`config.mk`:
```
export PLATFORM = ihp-sg13g2
export DESIGN_NAME = fizzbuzz_stream
export DESIGN_NICKNAME = d
export VERILOG_FILES = /design/src/rtl/fizzbuzz_pkg.sv /design/src/rtl/fizzbuzz_stream_phase.sv /design/src/rtl/fizzbuzz_stream.sv
export SDC_FILE = /design/constraint.sdc
export NUM_CORES = 1
export LEC_CHECK = 0
export BUFFER_PORTS_ARGS = -buffer_cell sg13g2_buf_4
export CAP_MARGIN = 25
export CORE_AREA = 20 20 83 86
export DETAILED_ROUTE_END_ITERATION = 12
export DIE_AREA = 0 0 103 106
export GPL_TIMING_DRIVEN = 0
export PLACE_DENSITY = 0.59
export SLEW_MARGIN = 20
export SYNTH_ARGS = -nofsm -noshare
export SYNTH_HDL_FRONTEND = slang
export SYNTH_SLANG_ARGS = --single-unit
```
`constraint.sdc`:
```
create_clock -name i_clk -period 1 [get_ports i_clk]
set_input_delay 0.15 -clock i_clk [delete_from_list [all_inputs] [get_ports i_clk]]
set_output_delay 0.15 -clock i_clk [all_outputs]
set_load 0.05 [all_outputs]
```
`src/rtl/fizzbuzz_pkg.sv`:
```
// Shared types and helpers for the fizzbuzz stream generator.
package fizzbuzz_pkg;

  typedef enum logic {
    FB_IDLE,
    FB_RUN
  } fb_state_t;

  function automatic int fb_width(int len);
    return $clog2(len + 1);
  endfunction

endpackage

```
`src/rtl/fizzbuzz_stream_phase.sv`:
```
// Modulo-N phase counter: tracks n mod G_MOD without a divider.
// Load forces phase 1, advance steps and wraps G_MOD-1 -> 0.
module mod_phase_counter
  import fizzbuzz_pkg::*;
#(
  parameter int G_MOD = 3,
  localparam int PW = $clog2(G_MOD)
) (
  input  logic          i_clk,
  input  logic          i_rst,
  input  logic          i_load,
  input  logic          i_adv,
  output logic [PW-1:0] o_phase,
  output logic          o_zero
);

  localparam logic [PW-1:0] LAST = PW'(G_MOD - 1);

  logic [PW-1:0] phase_d;
  logic [PW-1:0] phase_q;

  always_comb begin
    phase_d = phase_q;
    if (i_load) begin
      phase_d = PW'(1);
    end else if (i_adv) begin
      phase_d = (phase_q == LAST) ? '0 : phase_q + PW'(1);
    end
  end

  always_ff @(posedge i_clk) begin
    if (i_rst) begin
      phase_q <= '0;
    end else begin
      phase_q <= phase_d;
    end
  end

  assign o_phase = phase_q;
  assign o_zero  = (phase_q == '0);

endmodule

```
`src/rtl/fizzbuzz_stream.sv`:
```
// Fizzbuzz number stream with valid/ready output, wrap and abort.
// Numbers 1..G_LENGTH, flags from two phase counters.
module fizzbuzz_stream
  import fizzbuzz_pkg::*;
#(
  parameter int G_LENGTH   = 50,
  parameter int G_FIZZ_DIV = 3,
  parameter int G_BUZZ_DIV = 5,
  localparam int W = fb_width(G_LENGTH)
) (
  input  logic         i_clk,
  input  logic         i_rst,
  input  logic         i_start,
  input  logic         i_continuous,
  input  logic         i_abort,
  input  logic         i_ready,
  output logic         o_valid,
  output logic [W-1:0] o_number,
  output logic         o_is_fizz,
  output logic         o_is_buzz,
  output logic         o_last,
  output logic         o_busy
);

  if (G_LENGTH < 1) begin : g_bad_len
    $error("fizzbuzz_stream: G_LENGTH must be >= 1");
  end
  if (G_FIZZ_DIV < 2) begin : g_bad_fizz
    $error("fizzbuzz_stream: G_FIZZ_DIV must be >= 2");
  end
  if (G_BUZZ_DIV < 2) begin : g_bad_buzz
    $error("fizzbuzz_stream: G_BUZZ_DIV must be >= 2");
  end

  localparam logic [W-1:0] LEN = W'(G_LENGTH);
  localparam logic [W-1:0] ONE = W'(1);

  fb_state_t    state_d, state_q;
  logic [W-1:0] number_d, number_q;
  logic         last_d, last_q;
  logic         cont_d, cont_q;
  logic         ph_load;
  logic         ph_adv;
  logic         fizz_zero;
  logic         buzz_zero;
  logic         xfer;

  logic [$clog2(G_FIZZ_DIV)-1:0] fizz_phase_unused;
  logic [$clog2(G_BUZZ_DIV)-1:0] buzz_phase_unused;

  assign xfer = (state_q == FB_RUN) & i_ready;

  always_comb begin
    state_d  = state_q;
    number_d = number_q;
    last_d   = last_q;
    cont_d   = cont_q;
    ph_load  = 1'b0;
    ph_adv   = 1'b0;
    unique case (state_q)
      FB_IDLE: begin
        if (i_start) begin
          state_d  = FB_RUN;
          number_d = ONE;
          last_d   = (ONE == LEN);
          cont_d   = i_continuous;
          ph_load  = 1'b1;
        end
      end
      FB_RUN: begin
        if (i_abort) begin
          state_d  = FB_IDLE;
          number_d = '0;
          last_d   = 1'b0;
        end else if (xfer) begin
          if (!last_q) begin
            number_d = number_q + ONE;
            last_d   = (number_q + ONE == LEN);
            ph_adv   = 1'b1;
          end else if (cont_q) begin
            number_d = ONE;
            last_d   = (ONE == LEN);
            ph_load  = 1'b1;
          end else begin
            state_d  = FB_IDLE;
            number_d = '0;
            last_d   = 1'b0;
          end
        end
      end
      default: state_d = FB_IDLE;
    endcase
  end

  always_ff @(posedge i_clk) begin
    if (i_rst) begin
      state_q  <= FB_IDLE;
      number_q <= '0;
      last_q   <= 1'b0;
      cont_q   <= 1'b0;
    end else begin
      state_q  <= state_d;
      number_q <= number_d;
      last_q   <= last_d;
      cont_q   <= cont_d;
    end
  end

  mod_phase_counter #(.G_MOD(G_FIZZ_DIV)) u_fizz (
    .i_clk   (i_clk),
    .i_rst   (i_rst),
    .i_load  (ph_load),
    .i_adv   (ph_adv),
    .o_phase (fizz_phase_unused),
    .o_zero  (fizz_zero)
  );

  mod_phase_counter #(.G_MOD(G_BUZZ_DIV)) u_buzz (
    .i_clk   (i_clk),
    .i_rst   (i_rst),
    .i_load  (ph_load),
    .i_adv   (ph_adv),
    .o_phase (buzz_phase_unused),
    .o_zero  (buzz_zero)
  );

  // Phases are stale outside a run, so flags are masked by valid.
  assign o_valid   = (state_q == FB_RUN);
  assign o_busy    = (state_q == FB_RUN);
  assign o_number  = number_q;
  assign o_last    = last_q;
  assign o_is_fizz = o_valid & fizz_zero;
  assign o_is_buzz = o_valid & buzz_zero;

endmodule

```
`ihp-sg13g2_excerpts/config.mk`:
```
# Excerpt of ihp-sg13g2/config.mk
# A value set with ?= is a default, which the design's own settings replace.
export DONT_USE_CELLS += \
sg13g2_lgcp_1 \
sg13g2_sighold \
sg13g2_slgcp_1 \
sg13g2_dfrbp_2
export IO_PLACER_V ?= Metal2
export IO_PLACER_H ?= Metal3
export MIN_ROUTING_LAYER    ?= Metal2
export MAX_ROUTING_LAYER    ?= Metal5
```
`ihp-sg13g2_excerpts/tech.lef`:
```
# Excerpt of ihp-sg13g2/lef/sg13g2_tech.lef
LAYER Metal2
  TYPE ROUTING ;
  DIRECTION VERTICAL ;
  PITCH 0.48 ;
  WIDTH 0.20 ;
END Metal2
LAYER Metal3
  TYPE ROUTING ;
  DIRECTION HORIZONTAL ;
  PITCH 0.42 ;
  WIDTH 0.20 ;
END Metal3
LAYER Metal4
  TYPE ROUTING ;
  DIRECTION VERTICAL ;
  PITCH 0.48 ;
  WIDTH 0.20 ;
END Metal4
LAYER Metal5
  TYPE ROUTING ;
  DIRECTION HORIZONTAL ;
  PITCH 0.42 ;
  WIDTH 0.20 ;
END Metal5
# Excerpt of ihp-sg13g2/lef/sg13g2_stdcell.lef
SITE CoreSite
  CLASS CORE ;
  SIZE 0.48 BY 3.78 ;
END CoreSite
```
`ihp-sg13g2_excerpts/setRC.tcl`:
```
# Excerpt of ihp-sg13g2/setRC.tcl
# Resistance in kohm and capacitance in pF, per um of wire. Final timing uses extracted values instead.
set_layer_rc -layer Metal2 -resistance 2.53519E-03 -capacitance 1.69121E-04
set_layer_rc -layer Metal3 -resistance 1.54329E-03 -capacitance 1.82832E-04
set_layer_rc -layer Metal4 -resistance 6.31424E-04 -capacitance 1.66454E-04
set_layer_rc -layer Metal5 -resistance 6.84051E-04 -capacitance 8.57431E-05
set_wire_rc -signal -resistance 2.07259E-03 -capacitance 1.73072E-04
set_wire_rc -clock -resistance 2.48603E-03 -capacitance 1.44812E-04
```
`ihp-sg13g2_excerpts/cells.lib`:
```
/* An excerpt, not the whole library; the values are those that the flow read. Cells: for some kinds
   of gate, the type with the most total area after synthesis (run 1). Some cells of the worst setup
   path after synthesis (run 1) are included. Delay tables are given for some arcs of that path.
   Other cells, attributes and tables are omitted. */
/* ihp-sg13g2/lib/sg13g2_stdcell_typ_1p20V_25C.lib */
library (sg13g2_stdcell_typ_1p20V_25C) {
  delay_model : table_lookup;
  capacitive_load_unit (1,pf);
  leakage_power_unit : "1pW";
  time_unit : "1ns";
  voltage_unit : "1V";
  input_threshold_pct_fall : 50;
  input_threshold_pct_rise : 50;
  nom_temperature : 25;
  nom_voltage : 1.2;
  output_threshold_pct_fall : 50;
  output_threshold_pct_rise : 50;
  slew_lower_threshold_pct_fall : 20;
  slew_lower_threshold_pct_rise : 20;
  slew_upper_threshold_pct_fall : 80;
  slew_upper_threshold_pct_rise : 80;
  operating_conditions (sg13g2_stdcell_typ_1p20V_25C) {
    process : 1;
    temperature : 25;
    voltage : 1.2;
  }
  lu_table_template (TIMING_DELAY_7x7ds1) {
    variable_1 : input_net_transition;
    variable_2 : total_output_net_capacitance;
  }
  cell (sg13g2_a21oi_1) {
    area : 9.072;
    cell_leakage_power : 114.477;
    pin (Y) {
      direction : "output";
      function : "!((A1*A2)+B1)";
    }
    pin (A1) {
      direction : "input";
      capacitance : 0.00301392;
    }
    pin (A2) {
      direction : "input";
      capacitance : 0.00304949;
    }
    pin (B1) {
      direction : "input";
      capacitance : 0.00287829;
    }
  }
  cell (sg13g2_dfrbpq_1) {
    area : 48.9888;
    cell_leakage_power : 510.516;
    pin (Q) {
      direction : "output";
      function : "IQ";
      timing () {
        related_pin : "CLK";
        timing_sense : non_unate;
        timing_type : rising_edge;
        cell_rise (TIMING_DELAY_7x7ds1) {
          index_1 ("0.0186, 0.0966, 0.174, 0.3294, 0.6408, 1.263, 2.5074");
          index_2 ("0.001, 0.0234, 0.039, 0.0648, 0.108, 0.18, 0.3");
          values ( \
            "0.156312, 0.221556, 0.264872, 0.336742, 0.456284, 0.655461, 0.98727", \
            "0.193883, 0.259702, 0.303134, 0.374646, 0.494267, 0.693571, 1.02603", \
            "0.219552, 0.28525, 0.328671, 0.400172, 0.519756, 0.718981, 1.05283", \
            "0.258003, 0.323679, 0.367198, 0.438686, 0.558207, 0.75734, 1.0894", \
            "0.313349, 0.378983, 0.422406, 0.494019, 0.613563, 0.812697, 1.14462", \
            "0.389671, 0.455303, 0.498808, 0.570266, 0.689911, 0.889149, 1.22102", \
            "0.492522, 0.55849, 0.601935, 0.673454, 0.793027, 0.992345, 1.32417" \
          );
        }
      }
    }
    pin (CLK) {
      direction : "input";
      capacitance : 0.00276968;
    }
    pin (D) {
      direction : "input";
      capacitance : 0.00141962;
    }
    pin (RESET_B) {
      direction : "input";
      capacitance : 0.00508666;
    }
    ff (IQ,IQN) {
      clear : "RESET_B'";
      clocked_on : "CLK";
      next_state : "D";
    }
  }
  cell (sg13g2_inv_1) {
    area : 5.4432;
    pin (Y) {
      direction : "output";
      function : "!(A)";
      timing () {
        related_pin : "A";
        timing_sense : negative_unate;
        timing_type : combinational;
        cell_fall (TIMING_DELAY_7x7ds1) {
          index_1 ("0.0186, 0.0966, 0.174, 0.3294, 0.6408, 1.263, 2.5074");
          index_2 ("0.001, 0.0234, 0.039, 0.0648, 0.108, 0.18, 0.3");
          values ( \
            "0.0198838, 0.0721482, 0.106608, 0.163526, 0.258838, 0.417664, 0.68239", \
            "0.0396842, 0.11785, 0.155482, 0.21366, 0.309006, 0.467732, 0.732414", \
            "0.0504068, 0.151895, 0.196172, 0.259858, 0.357974, 0.517016, 0.781368", \
            "0.0639681, 0.20284, 0.259958, 0.33725, 0.447722, 0.613551, 0.87889", \
            "0.0825663, 0.278092, 0.355484, 0.457674, 0.59548, 0.788178, 1.07181", \
            "0.10692, 0.382434, 0.493138, 0.633677, 0.820791, 1.06594, 1.40599", \
            "0.138582, 0.518518, 0.678865, 0.883179, 1.1421, 1.4823, 1.92415" \
          );
        }
      }
    }
    pin (A) {
      direction : "input";
      capacitance : 0.00286745;
    }
  }
  cell (sg13g2_nand3_1) {
    area : 9.072;
    cell_leakage_power : 87.1848;
    pin (Y) {
      direction : "output";
      function : "!(A*B*C)";
    }
    pin (A) {
      direction : "input";
      capacitance : 0.00287977;
    }
    pin (B) {
      direction : "input";
      capacitance : 0.00300949;
    }
    pin (C) {
      direction : "input";
      capacitance : 0.00297917;
    }
  }
  cell (sg13g2_nor4_1) {
    area : 10.8864;
    cell_leakage_power : 99.7618;
    pin (Y) {
      direction : "output";
      function : "!(A+B+C+D)";
    }
    pin (A) {
      direction : "input";
      capacitance : 0.00298675;
    }
    pin (B) {
      direction : "input";
      capacitance : 0.003003;
    }
    pin (C) {
      direction : "input";
      capacitance : 0.00297233;
    }
    pin (D) {
      direction : "input";
      capacitance : 0.00283259;
    }
  }
  cell (sg13g2_o21ai_1) {
    area : 9.072;
    cell_leakage_power : 126.64;
    pin (Y) {
      direction : "output";
      function : "!((A1+A2)*B1)";
    }
    pin (A1) {
      direction : "input";
      capacitance : 0.00337155;
    }
    pin (A2) {
      direction : "input";
      capacitance : 0.0033406;
    }
    pin (B1) {
      direction : "input";
      capacitance : 0.00320963;
    }
  }
}
```
**Word level (Yosys, flattened, before mapping)**

Cells that the tools add are included.

- Register bits after elaboration: 14
- Bits in latches: 0
- RAM bits: 0
- Memory bits (read-only): 0
- Input port bits: 6
- Memories kept: 0

- $add $sub $neg: 3
- Multipliers: 0
- Div/mod/pow operators: 0
- Magnitude comparators: 0
- Equal/unequal tests: 5
- Shift operators: 0
- Multiplexer cells: 31
- Bitwise logic cells: 4
- Reductions and logical operators: 6

Operator list:

| operator | number |
|---|---|
| $mux 6 | 4 |
| $mux 1 | 21 |
| $pmux 6 s2 | 1 |
| $add 6x1->6 const B | 1 |
| $eq 6x6->1 const B | 1 |
| $pmux 1 s2 | 3 |
| $reduce_and 2->1 | 2 |
| $add 3x1->3 const B | 1 |
| $and 1x1->1 | 3 |
| $eq 3x3->1 const B | 1 |
| $logic_not 3->1 | 1 |
| $mux 3 | 1 |
| $ne 3x2->1 const B | 1 |
| $add 2x1->2 const B | 1 |
| $eq 2x2->1 const B | 1 |
| $logic_not 2->1 | 1 |
| $mux 2 | 1 |
| $ne 2x2->1 const B | 1 |
| $reduce_bool 2->1 | 1 |
| $reduce_or 2->1 | 1 |
| $not 1->1 | 1 |

**Longest topological paths before layout**

Gate-level depths: netlist (run 1).

- Depth in word-level cells: 6
- Gate-level depth with buffers: 5
- Gate-level depth less buffers: 4

**By module**

A second synthesis (run 1) with hierarchy kept.

- Cells, all modules: 97
- Area, all modules: 1489.6 um^2

Modules (own cells, without submodules):

| module | instances | cells an instance | area an instance (um^2) |
|---|---|---|---|
| fizzbuzz_stream | 1 | 65 | 985.2 |
| mod_phase_counter (u_buzz) | 1 | 20 | 306.6 |
| mod_phase_counter (u_fizz) | 1 | 12 | 197.8 |

**Least setup slack after synthesis (run 1)**

OpenSTA, ideal clock, no wires.

- Kind: register to output
- Start point: register state_q (netlist: o_busy)
- End point: output o_is_buzz
- Arrival: 1.138 ns
- Data required time: 0.850 ns
- Setup slack: -0.288 ns
- Stages on the path, launching flop included: 3
- Buffers on the path: 0
- Cells stage by stage: dfrbpq_1 > inv_1 > nor4_1

- Longest elaborated chain between the ends: 1

RTL lines:

| element | line | RTL |
|---|---|---|
| from (decl) | fizzbuzz_stream.sv:38 | `fb_state_t state_d, state_q;` |
| from (signal assigned) | fizzbuzz_stream.sv:102 | `state_q <= state_d;` |
| $and 1x1->1 | fizzbuzz_stream.sv:133 | `assign o_is_buzz = o_valid & buzz_zero;` |
| to (decl) | fizzbuzz_stream.sv:20 | `output logic o_is_buzz,` |

No other way between the ends.

**Worst setup path after layout (run 1)**

- Start point: register last_q (netlist: o_last)
- End point: register last_q (netlist: o_last)

- Longest elaborated chain between the ends: 4

RTL lines:

| element | line | RTL |
|---|---|---|
| from (decl) | fizzbuzz_stream.sv:40 | `logic last_d, last_q;` |
| from (signal assigned) | fizzbuzz_stream.sv:104 | `last_q <= last_d;` |
| $mux 1 | fizzbuzz_stream.sv:76 | `if (!last_q) begin` |
| $mux 1 | fizzbuzz_stream.sv:75 | `end else if (xfer) begin` |
| $mux 1 | fizzbuzz_stream.sv:71 | `if (i_abort) begin` |
| $pmux 1 s2 | fizzbuzz_stream.sv:60 | `unique case (state_q)` |

No other way between the ends. The select of a mux whose other input is x is not followed.
A chain may end at the register's enable or synchronous reset.

**The excerpt's cells in the synthesized netlist (run 1)**

Cells by type:

| cell | number | total area (um^2) |
|---|---|---|
| dfrbpq_1 | 14 | 685.8 |
| a21oi_1 | 11 | 99.8 |
| o21ai_1 | 8 | 72.6 |
| nand3_1 | 6 | 54.4 |
| nor4_1 | 5 | 54.4 |
| inv_1 | 5 | 27.2 |
| other types (24) | 46 | 480.8 |
| all cells | 95 | 1475.1 |

**Cell delays on the worst setup path before layout (run 1)**

OpenSTA, ideal clock, no wires.

- Kind: register to output
- Clock arrival at the launching flip-flop: 0.0000 ns

Arc by arc:

| cell | timing arc | edge in and out | input transition (ns) | output load (pF) | arc delay (ns) | arrival at the output (ns) |
|---|---|---|---|---|---|---|
| dfrbpq_1 | CLK to Q | rise to rise | 0.0000 | 0.0746 | 0.3548 | 0.3548 |
| inv_1 | A to Y | rise to fall | 0.3083 | 0.0087 | 0.1081 | 0.4629 |
| nor4_1 | D to Y | fall to rise | 0.0814 | 0.0500 | 0.6748 | 1.1377 |

- Arrival: 1.1377 ns
- Data required time: 0.8500 ns
- Setup slack: -0.2877 ns

==> results of run 1 <==
state kept, by name, summed over array words and instances, names as in the netlist:
signal,cells
u_buzz.o_phase,3
cont_q,1
o_number,6
o_busy,1
u_fizz.o_phase,2
o_last,1
cells by family after synthesis:
group | Yosys count | synth area share
compound gates | 22 | 0.143
flops | 14 | 0.465
mux | 1 | 0.0123
simple gates | 48 | 0.326
buf+inv | 8 | 0.0394
xor+xnor | 1 | 0.00984
other cells | 1 | 0.00492
cell type report:
class,instances,share of cell area
clock buffers,4,0.0177
inverters,5,0.0205
plain buffers,3,0.0159
multi-input cells,72,0.383
repair buffers,20,0.156
tie cells,14,0.0522
flip-flops and latches,14,0.354
Yosys cell counts:
| library cell | n |
|---|---|
| dfrbpq_1 | 14 |
| a21oi_1 | 11 |
| o21ai_1 | 8 |
| nand2_1 | 7 |
| nand3_1 | 6 |
| inv_1 | 5 |
| nor4_1 | 5 |
| nand4_1 | 4 |
| nand2b_1 | 3 |
| nand3b_1 | 3 |
| nor2_1 | 3 |
| nor3_1 | 3 |
| or4_1 | 3 |
| and2_1 | 2 |
| nor2b_1 | 2 |
| nor2b_2 | 2 |
| a21o_1 | 1 |
| a221oi_1 | 1 |
| a22oi_1 | 1 |
| and3_1 | 1 |
| buf_1 | 1 |
| buf_2 | 1 |
| buf_4 | 1 |
| mux2_1 | 1 |
| nand2_2 | 1 |
| nand2b_2 | 1 |
| nor2_2 | 1 |
| or2_1 | 1 |
| tiehi | 1 |
| xnor2_1 | 1 |
worst min path at each step:
| stage | slack [ns] | cells after the start | startpoint | end |
|---|---|---|---|---|
| finish | 0.17 | 3 | i_rst | o_last |
| detailed placement | 0.33 | 2 | u_fizz.o_phase[1] | u_fizz.o_phase[1] |
| floorplan | 0.29 | 2 | i_abort | o_number[0] |
| CTS | 0.17 | 3 | i_rst | o_last |
| global route | 0.17 | 3 | i_rst | o_last |
| global placement | 0.32 | 2 | u_fizz.o_phase[1] | u_fizz.o_phase[1] |
layer usage:
| metal | share of wire | wire, microns | vias up |
|---|---|---|---|
| Metal4 | 0.0087 | 25 | 0 |
| Metal1 | - | - | 413 |
| Metal5 | 0 | 0 | - |
| Metal3 | 0.43 | 1230 | 4 |
| Metal2 | 0.56 | 1610 | 338 |
critical path: stages (launching register included):
cell	delay, ns
dfrbpq_1	0.27
nand2b_2	0.20
nor2_2	0.12
nand4_1	0.14
a21oi_1	0.09
per-stage QoR:
| stage | power (mW) | setup slack [ns] |
|---|---|---|
| after floorplan | 0.889 | 0.00335 |
| after global placement | 0.940 | 0.0495 |
| after detailed placement | 0.944 | -0.0328 |
| after CTS | 1.13 | 0.00349 |
| after global routing | 1.17 | 0.000109 |
| final | 1.13 | 0.0686 |
power by group through the flow:
stage	combinational, mW	sequential (mW)	clock (mW)
after floorplan	0.0798	0.809	0
after global placement	0.138	0.802	0
after detailed placement	0.145	0.799	0
after CTS	0.147	0.779	0.199
after global routing	0.177	0.781	0.210
final	0.163	0.782	0.186
repair_timing:
action / CTS / global route
gates resized for setup: 3 / 5
pin swaps: 0 / 1
setup buffers: 0 / 2
hold buffers: 0 / 0
endpoints found under the setup margin: 11 / 12
==> reports/metrics.yaml, run 1 <==
outcome:
  status: "finished clean"
detailed_routing:
  totalWireLength_microns: 2870
  post_drt_via_cell_ratio: 5.72
  remaining_drc_errors: 0
  post_drt_wl_per_cell_microns: 21.7
  ant_nets: 0
  dr_total_vias: 755
  drtIter0Drc: 45
  first_pass_iters: 4
worst_hold_path:
  hold_class: "in -> reg"
critical_path:
  reg2reg_slack_ns: 0.07
  regToRegStartpoint: "o_last"
  worstSetupPathType: "reg -> reg"
  r2r_cells: 4
  crit_end: "o_last"
  start_kind: "flop"
  endpoint_kind: "flop"
  crit_path_max_fanout: 8
  crit_start: "o_last"
  required_ns: 1.06
  worstPathArrival_ns: 0.99
  timing.rr.end: "o_last"
sta:
  tns_ns: 0
  finalSetupViolCount: 0
  period_share: 0.931
  slew-limit-headroom: 0.932
  fmax_mhz: 1070
  finClkSkew_ns: 0.00402
  hold_violations: 0
  rsz0062_at_grt: "false"
  slew_violations: 0
  hold_slack_ns: 0.174
  tightest_slew_ns: 0.170
  finalCriticalPeriod_ns: 0.931
  drv_fanout: 0
yosys:
  netlist_area_sq_mm: 0.00148
  seq_area_frac_synth: 0.465
  ys_warn_count: 1
  synth_area_leaders: "dfrbpq_1, a21oi_1, o21ai_1, nor4_1, nand3_1"
  synth.avg_cell_area_sq_um: 15.5
  synth_cell_type_count: 30
  synth_top_area_frac: 0.465
  synth-seq-cells: 14
  netlist_instances: 95
  yosys.area.top_type: "dfrbpq_1"
cells_and_area:
  most-common-layout-cells: "buf_4, tiehi, dfrbpq_1"
  final_area_sq_mm: 0.00195
  area_growth_pct: 31.9
  register_area_sq_um: 689
  drive_gt1_frac: 0.258
  insertedDiodeCount: 0
  fillers: 227
  finish.utilization: 0.515
  nets: 139
  final_cells: 132
  layout_commonest_cell: "buf_4"
  multi_input_area_sq_um: 746
die:
  dieArea_sq_mm: 0.0109
  die_x_microns: 103
  tap_cells: 0
  die_y_microns: 106
  core_sq_mm: 0.00377
  num_io_pins: 17
  start_util: 0.391
  core.rowCount: 16
global_routing:
  grt_pass1_wl_microns: 4700
  grt_max_degree: 9
  gr-max-usage-layer: "Metal2"
  grt_usage: 0.0383
  grt-ovfl-total: 0
  grt_antenna_before_repair: 0
  metal4_usage: 0
  metal3_usage: 0.0586
  use_metal2: 0.101
  first_global_vias: 814
placement:
  dpl.hpwl_microns: 2250
  io_buffers: 16
  gp_congestion: 0.492
  placed_area_sq_mm: 0.00184
  dp.cells: 126
clocking:
  cts_root_buffer: "buf_2"
  cts-buffers-inserted: 3
  cts_buffer_depth: 2
  worst_skew_pair.late_latency_ns: 0.17
  ctsHtreeMaxLevel: 1
  clk_pin_slew_ns: 0.08
  cts_tree: "built"
  cts.sinks: 14
power:
  intPower_uw: 912
  peakVddDrop_uv: 10000
  switchingPower_uw: 219
  power_density_mw_per_mm2: 581
  p_leak_nw: 123
  share_clk_of_total_power: 0.165
  switching_share: 0.194
  p_seq_frac: 0.691
  comb_power_share: 0.144
run:
  maxCapViolCount: 0
(Power assumes the default switching activity.)
==> run 2: changes to the inputs <==
--- a/config.mk
+++ b/config.mk
@@ -8,11 +8,12 @@
 export BUFFER_PORTS_ARGS = -buffer_cell sg13g2_buf_4
 export CAP_MARGIN = 25
 export CORE_AREA = 20 20 83 86
+export CTS_BUF_LIST = sg13g2_buf_16
 export DETAILED_ROUTE_END_ITERATION = 12
 export DIE_AREA = 0 0 103 106
 export GPL_TIMING_DRIVEN = 0
 export PLACE_DENSITY = 0.59
-export SLEW_MARGIN = 20
+export SLEW_MARGIN = 40
 export SYNTH_ARGS = -nofsm -noshare
 export SYNTH_HDL_FRONTEND = slang
 export SYNTH_SLANG_ARGS = --single-unit
==> run 2 against run 1 <==
Via count up 3.0%. Utilization up 2.2 points. Sequential share of layout area down 1.4 points. First-iteration DRC count up 11%. Worst setup slack better by 0.025 ns. Critical path type unchanged.
==> reports/metrics.yaml, run 2 (synthesis results as in run 1) <==
die:
  die_x_microns: 103
  core.rowCount: 16
  core_sq_mm: 0.00377
  start_util: 0.391
  tap_cells: 0
  die_y_microns: 106
  num_io_pins: 17
  dieArea_sq_mm: 0.0109
detailed_routing:
  post_drt_via_cell_ratio: 5.81
  post_drt_wl_per_cell_microns: 21.6
  ant_nets: 0
  routed.top_layer: "Metal4"
  wl_metal2_microns: 1630
  wl_metal3_microns: 1210
  first_pass_iters: 2
  dr_total_vias: 778
  drtIter0Drc: 50
  totalWireLength_microns: 2900
  remaining_drc_errors: 0
  dr_wl_metal4_microns: 48
sta:
  slew-limit-headroom: 0.933
  finClkSkew_ns: 0.000395
  fmax_mhz: 1100
  slew_violations: 0
  drv_fanout: 0
  period_share: 0.907
  finalCriticalPeriod_ns: 0.907
  tightest_slew_ns: 0.168
  rsz0062_at_grt: "false"
  finalSetupViolCount: 0
  hold_violations: 0
  tns_ns: 0
cells_and_area:
  nets: 141
  final_cells: 134
  largest_reg_flops: 6
  final_area_sq_mm: 0.00203
  insertedDiodeCount: 0
  area_growth_pct: 37.4
  most-common-layout-cells: "buf_4, tiehi, dfrbpq_1"
  layout_commonest_cell: "buf_4"
  drive_gt1_frac: 0.254
clocking:
  worst_skew_pair.late_latency_ns: 0.12
  ctsHtreeMaxLevel: 1
  cts_tree: "built"
  cts-buffers-inserted: 3
  clk_pin_slew_ns: 0.02
  cts.sinks: 14
  cts_hold_buffers: 0
  cts_buffer_depth: 2
  cts_root_buffer: "buf_16"
critical_path:
  crit_family: "simple AND/OR/NAND/NOR gates"
  start_kind: "flop"
  max_stage_delay_ns: 0.21
  crit_start: "o_busy"
  regToRegStartpoint: "o_busy"
  worstPathArrival_ns: 0.90
  cp.buffers_inverters: 1
  worstSetupPathType: "reg -> reg"
  crit_chain: "buf_4 -> nor2b_2 -> nand2_2 -> or4_1 -> o21ai_1"
  required_ns: 1.00
  slowest_stage: "or4_1"
  endpoint_kind: "flop"
  crit_path_max_fanout: 8
worst_hold_path:
  hold_class: "in -> reg"
  worst_hold_startpoint: "i_start"
placement:
  dp.cells: 126
  gp_congestion: 0.492
  dpl.hpwl_microns: 2250
  io_buffers: 16
  placed_area_sq_mm: 0.00184
global_routing:
  grt_antenna_before_repair: 0
  grt-ovfl-total: 0
  grt_max_degree: 9
  grt_pass1_wl_microns: 4740
  first_global_vias: 817
  grt_usage: 0.0395
power:
  p_leak_nw: 121
  intPower_mw: 1.28
  share_clk_of_total_power: 0.388
  p_seq_frac: 0.514
  comb_power_share: 0.097
  power_density_mw_per_mm2: 762
  switching_share: 0.169
  switchingPower_uw: 261
  peakVddDrop_uv: 19300
run:
  maxCapViolCount: 0
outcome:
  status: "finished clean"
[run 2: metal layers]
layer / GRT usage / vias to the layer above
Metal1: - / 418
Metal2: 0.107 / 346
Metal3: 0.0586 / 14
Metal4: 0 / 0
Metal5: 0 / -
[run 2: power groups by stage]
stage	logic (mW)	clock network [mW]	registers, mW
floorplan	0.0798	0	0.809
global placement	0.138	0	0.802
detailed placement	0.145	0	0.799
CTS	0.147	0.614	0.793
global route	0.165	0.631	0.795
finish	0.150	0.600	0.794
[run 2: worst paths after layout]
path                       endpoint  slack [ns]  depth (start not counted)
setup reg to reg        o_number[3]        0.09                          5
setup / recovery        o_number[3]        0.09                          5
hold / removal               o_busy        0.24                          3
hold reg to reg   u_fizz.o_phase[1]        0.33                          2
[run 2: cell type report]
class	count	area (sq um)
Timing Repair Buffer	22	283
Sequential cell	14	689
Inverter	5	29.0
Buffer	3	30.8
Clock buffer	3	136
Tie cell	14	102
Clock inverter	1	5.44
Multi-Input combinational cell	72	751
Fill cell	218	1750
[run 2: repair_timing]
action                                  in CTS  in global routing
pin swaps                                    0                  1
endpoints found under the setup margin       7                  5
gates resized for setup                      3                  2
setup buffers                                0                  4
[run 2: worst reg2reg max path, delay by kind of cell, from the launching register on]
family / cells / stage delay [ns]
compound gates: 1 / 0.04
buf+inv: 1 / 0.11
flops: 1 / 0.18
simple gates: 3 / 0.45
[run 2: per-stage QoR]
stage / worst slack, ns / total power, mW / util / hold WS [ns]
after global placement: 0.0495 / 0.940 / 0.483 / 0.323
after floorplan: 0.00335 / 0.889 / - / 0.285
after CTS: 0.0472 / 1.55 / 0.526 / 0.236
final: 0.0934 / 1.54 / 0.537 / 0.237
after global routing: 0.0319 / 1.59 / 0.537 / 0.244
after detailed placement: -0.0328 / 0.944 / 0.487 / 0.328
==> run 3: changes to the inputs <==
--- a/config.mk
+++ b/config.mk
@@ -5,14 +5,17 @@
 export SDC_FILE = /design/constraint.sdc
 export NUM_CORES = 1
 export LEC_CHECK = 0
+export ABC_CLOCK_PERIOD_IN_PS = 1000
 export BUFFER_PORTS_ARGS = -buffer_cell sg13g2_buf_4
 export CAP_MARGIN = 25
+export CELL_PAD_IN_SITES_DETAIL_PLACEMENT = 0
+export CELL_PAD_IN_SITES_GLOBAL_PLACEMENT = 1
 export CORE_AREA = 20 20 83 86
 export CTS_BUF_LIST = sg13g2_buf_16
 export DETAILED_ROUTE_END_ITERATION = 12
 export DIE_AREA = 0 0 103 106
 export GPL_TIMING_DRIVEN = 0
-export PLACE_DENSITY = 0.59
+export PLACE_DENSITY = 0.73
 export SLEW_MARGIN = 40
 export SYNTH_ARGS = -nofsm -noshare
 export SYNTH_HDL_FRONTEND = slang
==> run 3 against run 2 <==
Total power increased by 0.30%. Sequential share of layout area decreased by 0.093 points. Hold slack got worse by 0.016 ns. First-iteration DRC count decreased by 14%. Die area unchanged. Combinational power about the same. Cell area increased by 0.54%. Largest cell class unchanged.
==> reports/metrics.yaml, run 3 (synthesis results as in run 1) <==
global_routing:
  first_global_vias: 787
  grt_antenna_before_repair: 0
  grt-ovfl-total: 0
  grt_usage: 0.0404
  grt_pass1_wl_microns: 4790
  grt_max_degree: 9
detailed_routing:
  remaining_drc_errors: 0
  first_pass_iters: 4
  drtIter0Drc: 43
  totalWireLength_microns: 2960
  post_drt_wl_per_cell_microns: 21.9
  dr_total_vias: 800
  post_drt_via_cell_ratio: 5.93
  ant_nets: 0
critical_path:
  crit_family: "simple AND/OR/NAND/NOR gates"
  worstSetupPathType: "reg -> reg"
  r2r_cells: 6
  cp.buffers_inverters: 2
  regToRegStartpoint: "o_busy"
  timing.rr.end: "u_buzz.o_phase[2]"
  worstPathArrival_ns: 0.93
  cp_num_cells: 6
  slowest_stage: "dfrbpq_2"
  crit_path_max_fanout: 8
  crit_chain: "buf_2 -> nor2b_2 -> nand2_2 -> buf_4 -> o21ai_1 -> a21oi_1"
  required_ns: 1.00
  endpoint_kind: "flop"
  start_kind: "flop"
  reg2reg_slack_ns: 0.07
  max_stage_delay_ns: 0.18
clocking:
  cts_hold_buffers: 0
  clk_pin_slew_ns: 0.02
  ctsHtreeMaxLevel: 1
  cts-buffers-inserted: 3
  cts_tree: "built"
  cts_buffer_depth: 2
  worst_skew_pair.late_latency_ns: 0.12
  cts.sinks: 14
  cts_root_buffer: "buf_16"
cells_and_area:
  layout_commonest_cell: "buf_4"
  register_area_sq_um: 691
  finish.utilization: 0.540
  fillers: 211
  most-common-layout-cells: "buf_4, tiehi, a21oi_1, dfrbpq_1, o21ai_1"
  largest_reg_flops: 6
  final_cells: 135
  drive_gt1_frac: 0.267
  area_growth_pct: 38.1
  multi_input_area_sq_um: 751
  nets: 142
  insertedDiodeCount: 0
die:
  die_x_microns: 103
  start_util: 0.391
  tap_cells: 0
  dieArea_sq_mm: 0.0109
  num_io_pins: 17
  core_sq_mm: 0.00377
  core.rowCount: 16
  die_y_microns: 106
run:
  maxCapViolCount: 0
placement:
  dp.cells: 126
  dpl.hpwl_microns: 2180
  gp_congestion: 0.488
  io_buffers: 16
power:
  power_density_mw_per_mm2: 760
  p_leak_nw: 123
  peakVddDrop_uv: 4880
worst_hold_path:
  holdPathStages: 3
  worst_hold_startpoint: "i_start"
  whs_endpoint: "o_busy"
  hold_class: "in -> reg"
sta:
  tightest_slew_ns: 0.192
  drv_fanout: 0
  finalCriticalPeriod_ns: 0.929
  hold_violations: 0
  finClkSkew_ns: 0.000787
  slew-limit-headroom: 0.924
  period_share: 0.929
  slew_violations: 0
  finalSetupViolCount: 0
  fmax_mhz: 1080
  tns_ns: 0
outcome:
  status: "finished clean"
[run 3: cell type report]
type / count / share of cell area
plain buffers: 3 / 0.0151
clock buffers: 3 / 0.0668
clock inverters: 1 / 0.00267
inverters: 5 / 0.0142
multi-input cells: 72 / 0.369
flip-flops and latches: 14 / 0.339
tie cells: 14 / 0.0499
repair buffers: 23 / 0.143
[run 3: worst max-delay path by stage]
stage,endpoint,from,slack [ns]
2_1_floorplan,o_number[5],o_number[1],0.003
3_3_place_gp,o_number[4],o_last,0.03
3_5_place_dp,o_number[3],o_busy,-0.04
4_1_cts,o_number[3],o_busy,0.04
5_1_grt,o_number[3],o_busy,-0.0002
6_report,u_buzz.o_phase[2],o_busy,0.07
[run 3: through the flow]
stage / setup slack [ns] / instance area [sq um] / hold slack, ns / power [mW]
3_5_place_dp: -0.0410 / 1840 / 0.327 / 0.943
6_report: 0.0711 / 2040 / 0.221 / 1.55
2_1_floorplan: 0.00335 / 1590 / 0.285 / 0.889
4_1_cts: 0.0401 / 1990 / 0.220 / 1.56
5_1_grt: -0.000191 / 2040 / 0.226 / 1.60
3_3_place_gp: 0.0328 / 1820 / 0.321 / 0.941
[run 3: metal layers]
layer   up-vias  track usage  wire, microns
Metal1      420            -              -
Metal2      366        0.109           1660
Metal3       14       0.0596           1260
Metal4        0            0             47
Metal5        -            0              0
[run 3: power breakdown]
| group | switching, mW | internal, mW | total, mW |
|---|---|---|---|
| Combinational | 0.0880 | 0.0634 | 0.151 |
| Clock | 0.163 | 0.440 | 0.603 |
| Sequential | 0.0134 | 0.780 | 0.794 |
[run 3: worst min-delay path, stage by stage]
cell and delay (ns):
buf_4 0.06, nand2b_2 0.04, a21oi_1 0.05
[run 3: what timing repair did]
action / CTS / global route
endpoints found under the setup margin: 6 / 4
pin swaps: 0 / 1
setup buffers: 0 / 5
gates resized for setup: 3 / 2
